===== config.mk =====
export PLATFORM = asap7
export DESIGN_NAME = ethernet_udp_receive
export DESIGN_NICKNAME = d
export VERILOG_FILES = /design/src/rtl/ethernet_udp_receive_pkg.sv /design/src/rtl/ethernet_udp_receive_crc32_byte.sv /design/src/rtl/ethernet_udp_receive.sv
export SDC_FILE = /design/constraint.sdc
export NUM_CORES = 1
export LEC_CHECK = 0
export BUFFER_PORTS_ARGS = -buffer_cell BUFx2_ASAP7_75t_R
export CORE_UTILIZATION = 53
export CORNER = WC
export DETAILED_ROUTE_END_ITERATION = 7
export PLACE_DENSITY = 0.79
export SLEW_MARGIN = 20
export SYNTH_ARGS = -nofsm -noshare
export SYNTH_HDL_FRONTEND = slang
export SYNTH_SLANG_ARGS = --single-unit

===== constraint.sdc =====
# times in ps, capacitances in fF
create_clock -name clk -period 620 [get_ports clk]
set_input_delay 93 -clock clk [delete_from_list [all_inputs] [get_ports clk]]
set_output_delay 93 -clock clk [all_outputs]
set_load 5 [all_outputs]

===== src/rtl/ethernet_udp_receive_pkg.sv =====
`timescale 1ns / 1ps
`default_nettype none
// ============================================================================
//  Module   : ethernet_udp_receive_pkg
//  Purpose  : Shared constants, header offsets and rx state encoding for the
//             UDP receive path (CRC constants shared with the transmit side).
//  Revision : 1.0  initial release
// ============================================================================
package ethernet_udp_receive_pkg;

    localparam logic [15:0] ETHERTYPE_IPV4  = 16'h0800;
    localparam logic [7:0]  IP_PROTO_UDP    = 8'h11;
    localparam logic [7:0]  IPV4_VER_IHL    = 8'h45;
    localparam logic [31:0] CRC32_POLY_REFL = 32'hEDB88320;
    localparam logic [31:0] CRC32_RESIDUE   = 32'hDEBB20E3;
    localparam logic [31:0] CRC32_INIT      = 32'hFFFFFFFF;

    // Byte offsets from the first destination-MAC byte
    localparam logic [15:0] HDR_DST_MAC   = 16'd0;
    localparam logic [15:0] HDR_SRC_MAC   = 16'd6;
    localparam logic [15:0] HDR_ETHERTYPE = 16'd12;
    localparam logic [15:0] HDR_VER_IHL   = 16'd14;
    localparam logic [15:0] HDR_PROTO     = 16'd23;
    localparam logic [15:0] HDR_SRC_IP    = 16'd26;
    localparam logic [15:0] HDR_DST_IP    = 16'd30;
    localparam logic [15:0] HDR_SRC_PORT  = 16'd34;
    localparam logic [15:0] HDR_DST_PORT  = 16'd36;
    localparam logic [15:0] HDR_UDP_LEN   = 16'd38;
    localparam logic [15:0] HDR_LAST      = 16'd41;

    localparam logic [15:0] MIN_FRAME_BYTES = 16'd64;
    localparam logic [15:0] UDP_HDR_BYTES   = 16'd8;

    // Receive state encoding
    typedef logic [2:0] rx_state_t;
    localparam rx_state_t ST_WAIT_IDLE = 3'd0;
    localparam rx_state_t ST_IDLE      = 3'd1;
    localparam rx_state_t ST_PREAMBLE  = 3'd2;
    localparam rx_state_t ST_HEADER    = 3'd3;
    localparam rx_state_t ST_PAYLOAD   = 3'd4;
    localparam rx_state_t ST_TRAILER   = 3'd5;
    localparam rx_state_t ST_DROP      = 3'd6;

    // Byte idx (0 = most significant) of a left-aligned 48-bit field
    function automatic logic [7:0] field_byte(input logic [47:0] field,
                                              input logic [15:0] idx);
        logic [47:0] shifted;
        shifted = field << {idx, 3'b000};
        return shifted[47:40];
    endfunction

endpackage
`default_nettype wire


===== src/rtl/ethernet_udp_receive_crc32_byte.sv =====
`timescale 1ns / 1ps
`default_nettype none
// ============================================================================
//  Module   : crc32_byte
//  Purpose  : Combinational next-state of the reflected Ethernet CRC32 for
//             one data byte (LSB first). Shared by rx and tx paths.
//  Revision : 1.0  initial release
// ============================================================================
module crc32_byte
    import ethernet_udp_receive_pkg::*;
(
    input  logic [31:0] i_crc,
    input  logic [7:0]  i_data,
    output logic [31:0] o_crc
);

    logic [31:0] w_crc;

    // Eight serial LFSR steps, data bit 0 first
    always_comb begin
        w_crc = i_crc;
        for (int i = 0; i < 8; i++) begin
            if (w_crc[0] ^ i_data[i])
                w_crc = (w_crc >> 1) ^ CRC32_POLY_REFL;
            else
                w_crc = w_crc >> 1;
        end
        o_crc = w_crc;
    end

endmodule
`default_nettype wire


===== src/rtl/ethernet_udp_receive.sv =====
`timescale 1ns / 1ps
`default_nettype none
// ============================================================================
//  Module   : ethernet_udp_receive
//  Purpose  : MII nibble receiver: preamble/SFD hunt, MAC/IPv4/UDP header
//             filter, payload byte stream and FCS-based frame verdict.
//  Revision : 1.0  initial release
// ============================================================================
module ethernet_udp_receive
    import ethernet_udp_receive_pkg::*;
#(
    parameter int unsigned MAX_PAYLOAD      = 1472,
    parameter int unsigned ACCEPT_BROADCAST = 1
) (
    input  logic        clk,
    input  logic        rstn,
    input  logic        rx_stb,
    input  logic        rx_dv,
    input  logic [3:0]  rx_d,
    input  logic [47:0] local_mac,
    input  logic [31:0] local_ip,
    input  logic [15:0] local_port,
    output logic [7:0]  data,
    output logic        valid,
    output logic        frame_done,
    output logic        frame_ok,
    output logic [47:0] src_mac,
    output logic [31:0] src_ip,
    output logic [15:0] src_port,
    output logic [15:0] payload_len,
    output logic        busy
);

    localparam logic [15:0] c_max_udp_len  = 16'(MAX_PAYLOAD + 8);
    localparam bit          c_accept_bcast = (ACCEPT_BROADCAST != 0);

    rx_state_t   r_state, w_next_state;
    logic [3:0]  r_low_nib;
    logic        r_nib_odd;       // low nibble of the current byte is held
    logic [15:0] r_byte_cnt;
    logic [31:0] r_crc;
    logic        r_mac_ok, r_bc_ok;
    logic [7:0]  r_len_hi;
    logic [15:0] r_pay_left;
    logic [2:0]  r_trail_cnt;     // trailer bytes, saturating at 4

    logic        w_in_frame, w_byte_done, w_sfd;
    logic [7:0]  w_byte;
    logic [31:0] w_crc_next;
    logic        w_mac_ok_next, w_bc_ok_next, w_hdr_bad;
    logic [15:0] w_udp_len;
    logic        w_frame_end, w_frame_ok;

    assign w_byte      = {rx_d, r_low_nib};
    assign w_in_frame  = (r_state == ST_HEADER) || (r_state == ST_PAYLOAD) ||
                         (r_state == ST_TRAILER);
    assign w_byte_done = rx_stb && rx_dv && r_nib_odd && w_in_frame;
    assign w_sfd       = (r_state == ST_PREAMBLE) && (w_next_state == ST_HEADER);

    crc32_byte u_crc (
        .i_crc  (r_crc),
        .i_data (w_byte),
        .o_crc  (w_crc_next)
    );

    // Header field checks for the byte completing this strobe
    always_comb begin
        w_mac_ok_next = r_mac_ok && (w_byte == field_byte(local_mac, r_byte_cnt));
        w_bc_ok_next  = r_bc_ok && (w_byte == 8'hFF);
        w_udp_len     = {r_len_hi, w_byte};
        w_hdr_bad     = 1'b0;
        if (r_byte_cnt < HDR_SRC_MAC)
            w_hdr_bad = !(w_mac_ok_next || (c_accept_bcast && w_bc_ok_next));
        else if (r_byte_cnt == HDR_ETHERTYPE)
            w_hdr_bad = (w_byte != ETHERTYPE_IPV4[15:8]);
        else if (r_byte_cnt == HDR_ETHERTYPE + 16'd1)
            w_hdr_bad = (w_byte != ETHERTYPE_IPV4[7:0]);
        else if (r_byte_cnt == HDR_VER_IHL)
            w_hdr_bad = (w_byte != IPV4_VER_IHL);
        else if (r_byte_cnt == HDR_PROTO)
            w_hdr_bad = (w_byte != IP_PROTO_UDP);
        else if (r_byte_cnt >= HDR_DST_IP && r_byte_cnt < HDR_SRC_PORT)
            w_hdr_bad = (w_byte != field_byte({local_ip, 16'h0000}, r_byte_cnt - HDR_DST_IP));
        else if (r_byte_cnt >= HDR_DST_PORT && r_byte_cnt < HDR_UDP_LEN)
            w_hdr_bad = (w_byte != field_byte({local_port, 32'h0}, r_byte_cnt - HDR_DST_PORT));
        else if (r_byte_cnt == HDR_UDP_LEN + 16'd1)
            w_hdr_bad = (w_udp_len < UDP_HDR_BYTES) || (w_udp_len > c_max_udp_len);
    end

    // Next-state and end-of-frame verdict, advanced only on strobes
    always_comb begin
        w_next_state = r_state;
        w_frame_end  = 1'b0;
        w_frame_ok   = 1'b0;
        if (rx_stb) begin
            case (r_state)
                ST_WAIT_IDLE: if (!rx_dv) w_next_state = ST_IDLE;
                ST_IDLE:      if (rx_dv && rx_d == 4'h5) w_next_state = ST_PREAMBLE;
                ST_PREAMBLE: begin
                    if (!rx_dv)               w_next_state = ST_WAIT_IDLE;
                    else if (rx_d == 4'hD)    w_next_state = ST_HEADER;
                    else if (rx_d != 4'h5)    w_next_state = ST_WAIT_IDLE;
                end
                ST_HEADER: begin
                    if (!rx_dv)
                        w_next_state = ST_IDLE;
                    else if (w_byte_done && w_hdr_bad)
                        w_next_state = ST_DROP;
                    else if (w_byte_done && r_byte_cnt == HDR_LAST)
                        w_next_state = (payload_len == 16'd0) ? ST_TRAILER : ST_PAYLOAD;
                end
                ST_PAYLOAD: begin
                    if (!rx_dv) begin
                        w_next_state = ST_IDLE;
                        w_frame_end  = 1'b1;
                    end else if (w_byte_done && r_pay_left == 16'd1) begin
                        w_next_state = ST_TRAILER;
                    end
                end
                ST_TRAILER: begin
                    if (!rx_dv) begin
                        w_next_state = ST_IDLE;
                        w_frame_end  = 1'b1;
                        w_frame_ok   = (r_crc == CRC32_RESIDUE) &&
                                       (r_byte_cnt >= MIN_FRAME_BYTES) &&
                                       !r_nib_odd && (r_trail_cnt == 3'd4);
                    end
                end
                ST_DROP:  if (!rx_dv) w_next_state = ST_IDLE;
                default:  w_next_state = ST_WAIT_IDLE;
            endcase
        end
    end

    // State register
    always_ff @(posedge clk or negedge rstn) begin
        if (!rstn) r_state <= ST_WAIT_IDLE;
        else       r_state <= w_next_state;
    end

    // Byte assembly, CRC, header capture and output registers
    always_ff @(posedge clk or negedge rstn) begin
        if (!rstn) begin
            r_low_nib   <= '0;
            r_nib_odd   <= 1'b0;
            r_byte_cnt  <= '0;
            r_crc       <= '0;
            r_mac_ok    <= 1'b0;
            r_bc_ok     <= 1'b0;
            r_len_hi    <= '0;
            r_pay_left  <= '0;
            r_trail_cnt <= '0;
            data        <= '0;
            valid       <= 1'b0;
            frame_done  <= 1'b0;
            frame_ok    <= 1'b0;
            src_mac     <= '0;
            src_ip      <= '0;
            src_port    <= '0;
            payload_len <= '0;
            busy        <= 1'b0;
        end else begin
            valid      <= 1'b0;
            frame_done <= 1'b0;
            busy       <= (w_next_state == ST_HEADER) || (w_next_state == ST_PAYLOAD) ||
                          (w_next_state == ST_TRAILER) || (w_next_state == ST_DROP);
            if (w_frame_end) begin
                frame_done <= 1'b1;
                frame_ok   <= w_frame_ok;
            end
            if (w_sfd) begin
                r_nib_odd   <= 1'b0;
                r_byte_cnt  <= '0;
                r_crc       <= CRC32_INIT;
                r_mac_ok    <= 1'b1;
                r_bc_ok     <= 1'b1;
                r_trail_cnt <= '0;
            end else if (rx_stb && rx_dv && w_in_frame && !r_nib_odd) begin
                r_low_nib <= rx_d;
                r_nib_odd <= 1'b1;
            end else if (w_byte_done) begin
                r_nib_odd <= 1'b0;
                r_crc     <= w_crc_next;
                if (r_byte_cnt != 16'hFFFF)
                    r_byte_cnt <= r_byte_cnt + 16'd1;
                if (r_state == ST_HEADER) begin
                    if (r_byte_cnt < HDR_SRC_MAC) begin
                        r_mac_ok <= w_mac_ok_next;
                        r_bc_ok  <= w_bc_ok_next;
                    end
                    if (r_byte_cnt >= HDR_SRC_MAC && r_byte_cnt < HDR_ETHERTYPE)
                        src_mac <= {src_mac[39:0], w_byte};
                    if (r_byte_cnt >= HDR_SRC_IP && r_byte_cnt < HDR_DST_IP)
                        src_ip <= {src_ip[23:0], w_byte};
                    if (r_byte_cnt >= HDR_SRC_PORT && r_byte_cnt < HDR_DST_PORT)
                        src_port <= {src_port[7:0], w_byte};
                    if (r_byte_cnt == HDR_UDP_LEN)
                        r_len_hi <= w_byte;
                    if (r_byte_cnt == HDR_UDP_LEN + 16'd1 && !w_hdr_bad)
                        payload_len <= w_udp_len - UDP_HDR_BYTES;
                    if (r_byte_cnt == HDR_LAST)
                        r_pay_left <= payload_len;
                end
                if (r_state == ST_PAYLOAD) begin
                    data       <= w_byte;
                    valid      <= 1'b1;
                    r_pay_left <= r_pay_left - 16'd1;
                end
                if (r_state == ST_TRAILER && r_trail_cnt != 3'd4)
                    r_trail_cnt <= r_trail_cnt + 3'd1;
            end
        end
    end

endmodule
`default_nettype wire


==> flow_metrics.py, run 1 <==
metrics = {
    "die": {
        "die_x_um": 20.8,
        "core.rowCount": 69,
        "die-area_um2": 434,
        "core_um2": 350,
        "start_util_pct": 53.7,
        "pin_count": 228,
        "die_y_um": 20.8,
    },
    "critical_path": {
        "worst_ep_arrival_time_ps": 791,
        "end_kind": "flip-flop",
        "cp-start-kind": "flip-flop",
        "crit_type": "reg2reg",
        "path_max_fanout": 8,
        "cp.required_ps": 732,
    },
    "yosys": {
        "postSynthAreaPerCell_um2": 0.136,
        "ys_types": 43,
        "netlist_area_um2": 188,
        "yosysWarnings": 1,
        "synthArstFlopShare_pct": 100,
        "yosysSeqAreaShare_pct": 42.2,
        "ys.flop_type": "DFFASRHQNx1",
        "netlist_instances": 1377,
        "ys_ff_latch": 209,
    },
    "drt": {
        "wl_um": 4410,
        "vias": 14700,
        "avgRoutedWirePerCell_um": 2.11,
        "drc_errors": 0,
        "drt_pre_antenna_iters": 4,
        "dr.first_iter.drc_count": 352,
        "postRouteAntennaNets": 0,
        "vias_per_cell": 7.04,
    },
    "sta": {
        "finalCritPeriodShare_pct": 110,
        "hold_viol": 0,
        "setup_ws_ps": -58.9,
        "setup_viol": 21,
        "relSlewSlack_pct": 28.8,
        "fin_tns_setup_ps": -935,
        "tightest_slew_ps": 228,
        "maxSlewViolCount": 0,
        "period_needed_ps": 679,
        "fmax_mhz": 1470,
        "finClkSkew_ps": 14.2,
        "rsz0062_at_grt": "true",
    },
    "grt": {
        "grt_pass1_vias": 13400,
        "grt_usage_pct": 11.9,
        "grt_pass1_wl_um": 6760,
        "grt_max_degree": 63,
        "grt-ovfl-total": 0,
    },
    "layout": {
        "seq_area_um2": 79.2,
        "area_delta_synth_final_pct": 24.8,
        "final_util_pct": 67.0,
        "multi_input_area_um2": 94.0,
        "fillers": 1798,
        "drive_gt1_share_pct": 43.0,
        "nets": 2036,
        "design_area_um2": 235,
        "n_antenna_cell": 0,
    },
    "place": {
        "preCtsSetupSlack_ps": -54.5,
        "place_hpwl_um": 3290,
        "dpl-instance-area_um2": 223,
        "port_buffers": 227,
        "place_congestion": 0.589,
    },
    "clocking": {
        "cts_tree": "built",
        "numCtsBuffers": 26,
        "clk_latency_ps": 148,
        "cts_sinks": 209,
        "htreeDepth": 1,
        "clk_pin_slew_ps": 27,
        "cts-root-buf": "BUFx4",
        "clock_path_buffers": 3,
    },
    "min_path": {
        "hold_class": "in2async",
    },
    "power": {
        "pwr-share-clk_pct": 19.0,
        "power.share.switching_pct": 35.6,
        "p_int_uw": 997,
        "totalPowerFinal_uw": 1550,
        "power.share.sequential_pct": 21.6,
        "power_density_mw_per_mm2": 6620,
        "leakage_uw": 2.74,
        "power_frac_comb_pct": 59.4,
        "vdd_drop_max_mv": 4.64,
        "switching_power_uw": 553,
    },
    "run_status": {
        "violations": "negative setup slack",
        "status": "finished with violations",
    },
    "flow_run": {
        "drv_cap": 0,
    },
}
## worst paths after layout
kind | slack [ps] | from | endpoint | cells after the start
worst min-delay path | 14 | rstn | frame_ok | 4
worst max-delay path | -59 | r_byte_cnt[0] | payload_len[6] | 12
min in group clk | 20 | rx_stb | r_state[1] | 3
max in group asynchronous | 473 | rstn | payload_len[3] | 5
worst min register to register | 84 | frame_ok | frame_ok | 1
worst max register to register | -59 | r_byte_cnt[0] | payload_len[6] | 12
## flip-flops by register name, indices dropped and copies added, names as in the netlist, 3 cells and up
register / cells
r_pay_left: 16
src_port: 16
payload_len: 16
r_state: 3
r_byte_cnt: 16
r_trail_cnt: 3
src_ip: 32
data: 8
r_len_hi: 8
src_mac: 48
r_low_nib: 4
r_crc: 32
## cell type report
type                            count  area share [%]
Tie cell                          209            3.90
Clock inverter                      4           0.149
Inverter                          201            3.77
Clock buffer                       44            3.09
Sequential cell                   209            33.8
Timing Repair Buffer              400            13.6
Multi-Input combinational cell    885            40.0
Tap cell                          138            1.72
## cells by family after synthesis
| kind of cell | synth area share (%) |
|---|---|
| compound gates | 19.9 |
| xor+xnor | 7.77 |
| buf+inv | 8.20 |
| flops | 42.2 |
| other cells | 0.0233 |
| simple gates | 21.9 |
## through the flow
stage	std cells	hold WS [ps]
3_5_place_dp	2012	85.9
6_report	2090	13.9
3_3_place_gp	2012	82.7
2_1_floorplan	1585	64.8
5_1_grt	2090	3.32
4_1_cts	2074	9.77
## worst max-delay path, stage by stage (launching register included)
cell         delay, ps
DFFASRHQNx1        107
BUFx3               46
AND2x2              32
AO21x1              32
AO222x2             67
AO222x2             67
OA21x2              37
OR4x1               59
OA21x2              42
AO211x2             54
BUFx6f              40
OA21x2              39
AOI21x1             19
## Yosys cell counts (4+ instances only)
| cell type | n | area share [%] |
|---|---|---|
| AO21x1 | 95 | 4.4 |
| NOR2x1 | 27 | 1.3 |
| OR4x1 | 18 | 0.98 |
| AO22x1 | 5 | 0.35 |
| AND3x1 | 48 | 2.2 |
| AOI21x1 | 25 | 1.6 |
| INVx1 | 199 | 4.6 |
| OA211x2 | 34 | 2.1 |
| AND4x2 | 4 | 0.25 |
| OR2x2 | 13 | 0.61 |
| AO211x2 | 5 | 0.62 |
| OAI21x1 | 20 | 1.2 |
| OR5x1 | 10 | 0.62 |
| AND2x2 | 90 | 4.2 |
| DFFASRHQNx1 | 209 | 42 |
| XNOR2x2 | 70 | 6.0 |
| XOR2x2 | 20 | 1.7 |
| OAI22x1 | 5 | 0.39 |
| AND4x1 | 17 | 0.92 |
| NAND2x1 | 171 | 8.0 |
| AND5x1 | 11 | 0.68 |
| OR3x1 | 32 | 1.5 |
| BUFx6f | 6 | 0.47 |
| OA21x2 | 128 | 7.0 |
| BUFx2 | 68 | 2.6 |
| AO32x1 | 8 | 0.50 |
| BUFx3 | 6 | 0.28 |
| AO222x2 | 5 | 0.47 |
## repair_timing
action | in CTS | in global routing
pin swaps | 12 | 11
endpoints found under the hold margin | 69 | 0
cloned | 2 | 5
hold buffers | 5 | 0
setup buffers | 7 | 12
setup endpoints to repair | 48 | 66
## power by group through the flow
stage / sequential [µW] / combinational [µW] / clock (µW)
2_1_floorplan: 339 / 753 / 0
3_3_place_gp: 338 / 888 / 0
3_5_place_dp: 339 / 896 / 0
4_1_cts: 334 / 908 / 296
5_1_grt: 337 / 954 / 308
6_report: 335 / 923 / 295
## metal layers
layer,vias up,routed length [µm],track usage (%)
M1,5443,-,-
M2,8028,1470,27.1
M3,1039,2260,25.7
M4,197,521,2.34
M5,0,158,2.75
M6,0,0,0
M7,-,0,0
## layout by cell type (no fill, tap or decap), types with 25 or more instances in the layout
cell type / count
BUFx2: 351
OA21x2: 128
AO21x1: 94
OR3x1: 32
NOR2x1: 27
AND3x1: 46
TIEHIx1: 209
AND2x2: 89
OA211x2: 34
XNOR2x2: 70
BUFx8: 33
AOI21x1: 25
DFFASRHQNx1: 209
NAND2x1: 169
INVx1: 197
Note: power is estimated with default switching activity, not from simulation.
==> run 2: changes to the inputs <==
- CTS_BUF_LIST: default -> BUFx4_ASAP7_75t_R BUFx8_ASAP7_75t_R BUFx16f_ASAP7_75t_R
==> flow_metrics.py, run 2 (synthesis results as in run 1) <==
metrics = {
    "layout": {
        "stdcell_count": 2090,
        "seq_area_um2": 79.2,
        "drive_gt1_share_pct": 43.0,
        "reg.largest.list": "src_mac: 48 flops, r_crc: 32 flops, src_ip: 32 flops",
        "area_delta_synth_final_pct": 24.4,
        "final_cell_mix": "346 x BUFx2, 209 x DFFASRHQNx1, 209 x TIEHIx1, 197 x INVx1, 169 x NAND2x1",
        "regMostFlops": "src_mac",
        "nets": 2036,
        "mostFrequentLayoutCell": "BUFx2",
        "design_area_um2": 234,
        "multi_input_area_um2": 94.0,
        "fillers": 1795,
        "largest_reg_flops": 48,
        "n_antenna_cell": 0,
    },
    "power": {
        "switching_power_uw": 553,
        "totalPowerFinal_uw": 1530,
        "p_int_uw": 971,
        "power_frac_comb_pct": 60.5,
        "power.share.switching_pct": 36.2,
        "power_density_mw_per_mm2": 6530,
        "pwr-share-clk_pct": 17.6,
        "power.share.sequential_pct": 21.9,
        "leakage_uw": 2.72,
        "vdd_drop_max_mv": 4.62,
    },
    "die": {
        "start_util_pct": 53.7,
        "core.rowCount": 69,
        "core_um2": 350,
        "die_x_um": 20.8,
        "pin_count": 228,
        "die-area_um2": 434,
        "die_y_um": 20.8,
    },
    "critical_path": {
        "cp.required_ps": 732,
        "reg2reg_slack_ps": -59,
        "path_max_fanout": 8,
        "worst_ep_arrival_time_ps": 790,
        "cp-start-kind": "flip-flop",
        "end_kind": "flip-flop",
        "crit_type": "reg2reg",
    },
    "sta": {
        "relSlewSlack_pct": 29.2,
        "tightest_slew_ps": 227,
        "fmax_mhz": 1470,
        "maxSlewViolCount": 0,
        "setup_ws_ps": -58.8,
        "hold_slack_ps": 16.6,
        "finalCritPeriodShare_pct": 109,
        "hold_viol": 0,
        "finClkSkew_ps": 16.1,
        "setup_viol": 21,
        "rsz0062_at_grt": "true",
        "period_needed_ps": 679,
    },
    "clocking": {
        "clk_pin_slew_ps": 27,
        "cts-root-buf": "BUFx4",
        "numCtsBuffers": 26,
        "clk_latency_ps": 149,
        "cts_tree": "built",
        "cts_sinks": 209,
        "htreeDepth": 1,
        "clock_path_buffers": 3,
    },
    "grt": {
        "grt-ovfl-total": 0,
        "grt_max_degree": 59,
        "grt_pass1_vias": 13400,
        "grt_pass1_wl_um": 6740,
        "grt_usage_pct": 11.9,
    },
    "run_status": {
        "status": "finished with violations",
        "violations": "negative setup slack",
    },
    "drt": {
        "avgRoutedWirePerCell_um": 2.11,
        "vias_per_cell": 7.01,
        "postRouteAntennaNets": 0,
        "vias": 14700,
        "dr.first_iter.drc_count": 332,
        "drt_pre_antenna_iters": 4,
        "drc_errors": 0,
        "wl_um": 4400,
    },
    "min_path": {
        "hold_class": "in2async",
    },
    "place": {
        "place_hpwl_um": 3290,
        "preCtsSetupSlack_ps": -54.5,
        "place_congestion": 0.589,
        "dp_cells": 2012,
        "dpl-instance-area_um2": 223,
        "port_buffers": 227,
    },
    "flow_run": {
        "drv_cap": 0,
    },
}
-- run 2: changes by cell type in the layout (fill, tap and decap cells not counted), sizes merged --
cell	change
BUF	-6
INV	+6
-- run 2: path summary, 6_finish.rpt --
kind / from / to / cells after the start
max in group asynchronous: rstn / payload_len[3] / 5
min in group clk: rx_stb / r_state[1] / 3
worst max register to register: r_byte_cnt[1] / payload_len[6] / 12
worst min register to register: frame_ok / frame_ok / 1
worst min-delay path: rstn / frame_ok / 4
worst max-delay path: r_byte_cnt[1] / payload_len[6] / 12
-- run 2: cell type report --
| class | instances | share of cell area [%] |
|---|---|---|
| clock inverter | 10 | 0.299 |
| sequential | 209 | 33.9 |
| clock buffer | 38 | 2.62 |
| inverter | 201 | 3.78 |
| timing repair buffer | 400 | 13.6 |
| multi-input combinational | 885 | 40.2 |
| tap | 138 | 1.72 |
| tie | 209 | 3.91 |
-- run 2: per-stage QoR --
step | util (%) | TNS [ps]
after floorplan | - | -688
after global placement | 63.8 | -685
after detailed placement | 63.8 | -832
after CTS | 66.2 | -889
after global routing | 66.8 | -1322
final | 66.8 | -919
-- run 2: metal layers --
layer	up-vias	track usage, %	wire [µm]
M1	5442	-	-
M7	-	0	0
M2	8000	27.0	1470
M5	0	2.77	156
M6	0	0	0
M3	1019	25.6	2260
M4	196	2.39	514
-- run 2: power by group through the flow --
stage / Sequential, µW / Combinational (µW) / Clock (µW)
final: 335 / 923 / 268
after global routing: 337 / 954 / 283
after CTS: 334 / 908 / 270
after detailed placement: 339 / 896 / 0
after global placement: 338 / 888 / 0
after floorplan: 339 / 753 / 0
-- run 2: critical path, stage by stage (launching register included) --
cell and delay (ps):
DFFASRHQNx1 100, BUFx2 50, AND2x2 37, AO21x1 34, AO222x2 64, AO222x2 67, OA21x2 37, OR4x1 59
OA21x2 42, AO211x2 54, BUFx6f 40, OA21x2 39, AOI21x1 19
-- run 2: timing repair --
action,CTS,global route
setup buffers,7,12
hold buffers,5,0
cloned,2,5
endpoints found under the hold margin,69,0
pin swaps,12,11
setup endpoints to repair,48,64
==> run 3: changes to the inputs <==
- SYNTH_HIERARCHICAL: default -> 1
- SYNTH_MINIMUM_KEEP_SIZE: default -> 0
==> flow_metrics.py, run 3 <==
metrics = {
    "grt": {
        "grt_max_degree": 89,
        "grt_usage_pct": 12.0,
        "grt-ovfl-total": 0,
        "grt_pass1_wl_um": 7190,
        "grt_pass1_vias": 14200,
    },
    "layout": {
        "final_util_pct": 68.0,
        "area_delta_synth_final_pct": 25.7,
        "stdcell_count": 2208,
        "multi_input_area_um2": 101,
        "reg.largest.list": "src_mac: 48 flops, r_crc: 32 flops, src_ip: 32 flops",
        "nets": 2152,
        "fillers": 1887,
        "mostFrequentLayoutCell": "BUFx2",
        "seq_area_um2": 79.2,
        "regMostFlops": "src_mac",
        "n_antenna_cell": 0,
        "largest_reg_flops": 48,
        "final_cell_mix": "394 x BUFx2, 209 x DFFASRHQNx1, 209 x TIEHIx1, 207 x INVx1, 146 x NAND2x1",
        "drive_gt1_share_pct": 44.7,
    },
    "critical_path": {
        "end_kind": "flip-flop",
        "worst_ep_arrival_time_ps": 945,
        "crit_type": "reg2reg",
        "reg2regPathDepth": 14,
        "reg2reg_slack_ps": -217,
        "cp.required_ps": 729,
        "cp-start-kind": "flip-flop",
        "rr_startpoint": "r_byte_cnt[5]",
        "crit_start": "r_byte_cnt[5]",
        "path_max_fanout": 15,
    },
    "yosys": {
        "yosys-top-cells-area": "DFFASRHQNx1 40%, OA21x2 7.1%, NAND2x1 6.8%, XNOR2x2 5.9%, AO21x1 5.1%",
        "yosysWarnings": 33,
        "ys_types": 49,
        "yosysSeqAreaShare_pct": 40.4,
        "ys_top_cells_by_count": "209 x DFFASRHQNx1, 209 x INVx1, 153 x NAND2x1",
        "netlist_instances": 1445,
        "ys.flop_type": "DFFASRHQNx1",
        "netlist.area_leader.share_pct": 40.4,
        "postSynthAreaPerCell_um2": 0.136,
        "synthArstFlopShare_pct": 100,
        "yosysTopAreaCell": "DFFASRHQNx1",
        "netlist_area_um2": 196,
        "ys_ff_latch": 209,
    },
    "drt": {
        "vias_per_cell": 6.96,
        "wl_um": 4540,
        "drc_errors": 0,
        "drt_pre_antenna_iters": 4,
        "wl_m2_um": 1510,
        "dr.first_iter.drc_count": 344,
        "avgRoutedWirePerCell_um": 2.06,
        "vias": 15400,
        "m4_length_um": 537,
        "postRouteAntennaNets": 0,
        "m3_length_um": 2320,
    },
    "sta": {
        "finClkSkew_ps": 12.8,
        "fmax_mhz": 1200,
        "maxSlewViolCount": 0,
        "relSlewSlack_pct": 2.38,
        "period_needed_ps": 837,
        "rsz0062_at_grt": "true",
        "setup_viol": 72,
        "finalCritPeriodShare_pct": 135,
        "tightest_slew_ps": 312,
        "setup_ws_ps": -217,
        "hold_viol": 0,
    },
    "run_status": {
        "status": "finished with violations",
        "violations": "negative setup slack",
    },
    "min_path": {
        "hold_class": "in2async",
    },
    "place": {
        "place_congestion": 0.617,
        "port_buffers": 227,
        "dp_cells": 2139,
        "place_hpwl_um": 3490,
    },
    "clocking": {
        "clock_path_buffers": 3,
        "clk_latency_ps": 145,
        "cts_tree": "built",
        "cts_sinks": 209,
        "clk_pin_slew_ps": 25,
        "htreeDepth": 1,
        "cts-root-buf": "BUFx4",
        "numCtsBuffers": 26,
    },
    "die": {
        "core_um2": 362,
        "start_util_pct": 54.1,
        "pin_count": 228,
        "die_x_um": 21.2,
        "die-area_um2": 451,
        "core.rowCount": 70,
        "die_y_um": 21.2,
    },
    "flow_run": {
        "drv_cap": 0,
    },
    "power": {
        "vdd_drop_max_mv": 1.47,
        "power_density_mw_per_mm2": 3320,
        "leakage_uw": 2.94,
    },
}
[run 3: cell count changes after synthesis, sizes merged, moves of 12 or more]
| cell | change |
|---|---|
| NOR2 | +26 |
| XNOR2 | +14 |
| AND2 | -12 |
| AO21 | +21 |
| AOI21 | -13 |
[run 3: cell families after synthesis]
logic type	share of synthesized area [%]
simple gates	23.5
compound gates	19.3
buf+inv	9.10
flops	40.4
xor+xnor	7.78
other cells	0.0223
[run 3: layout make-up]
| cell class | instances | share of cell area, % |
|---|---|---|
| inverters | 211 | 3.80 |
| multi-input cells | 931 | 40.8 |
| flip-flops and latches | 209 | 32.1 |
| well taps | 140 | 1.66 |
| clock buffers | 43 | 2.79 |
| repair buffers | 460 | 15.0 |
| clock inverters | 5 | 0.136 |
| tie cells | 209 | 3.71 |
[run 3: repair_timing]
action | in CTS | in global routing
setup endpoints to repair | 78 | 81
cloned | 0 | 2
hold buffers | 3 | 0
gates resized for setup | 18 | 21
pin swaps | 2 | 7
setup buffers | 7 | 9
endpoints found under the hold margin | 86 | 0
[run 3: critical path, stage by stage, from the launching register on]
cell and delay (ps):
DFFASRHQNx1 91, BUFx3 42, INVx8 12, OR5x1 77, AO221x2 70, OA21x2 41
OR5x1 72, OA21x2 39, OR4x1 65, OA21x2 46, OA211x2 51, OR5x2 93
BUFx6f 39, BUFx12f 37, NAND2x2 18
[run 3: metal layers]
| layer | global-route usage (%) | vias up | share of wire [%] |
|---|---|---|---|
| M7 | 0 | - | 0 |
| M6 | 0 | 0 | 0.022 |
| M5 | 2.62 | 2 | 3.8 |
| M4 | 2.82 | 189 | 12 |
| M3 | 25.3 | 1071 | 51 |
| M2 | 27.7 | 8380 | 33 |
| M1 | - | 5721 | - |
[run 3: path summary, 6_finish.rpt]
path                                    end
worst max-delay path               r_crc[9]
worst min-delay path              r_crc[11]
worst max register to register     r_crc[9]
worst min register to register     frame_ok
max in group asynchronous       src_mac[45]
min in group clk                 frame_done
[run 3: through the flow]
stage	hold WS, ps	setup TNS [ps]	setup slack [ps]	area [µm²]	power, µW
finish	3.43	-13333	-217	246	818
global route	14.4	-13838	-222	246	843
CTS	21.7	-12402	-204	245	817
detailed placement	82.7	-13053	-215	236	538
global placement	82.0	-12594	-207	236	536
floorplan	64.8	-11186	-186	207	478
[run 3: power by group]
group	switching (µW)	internal, µW
sequential	9.84	240
combinational	135	152
clock	113	166
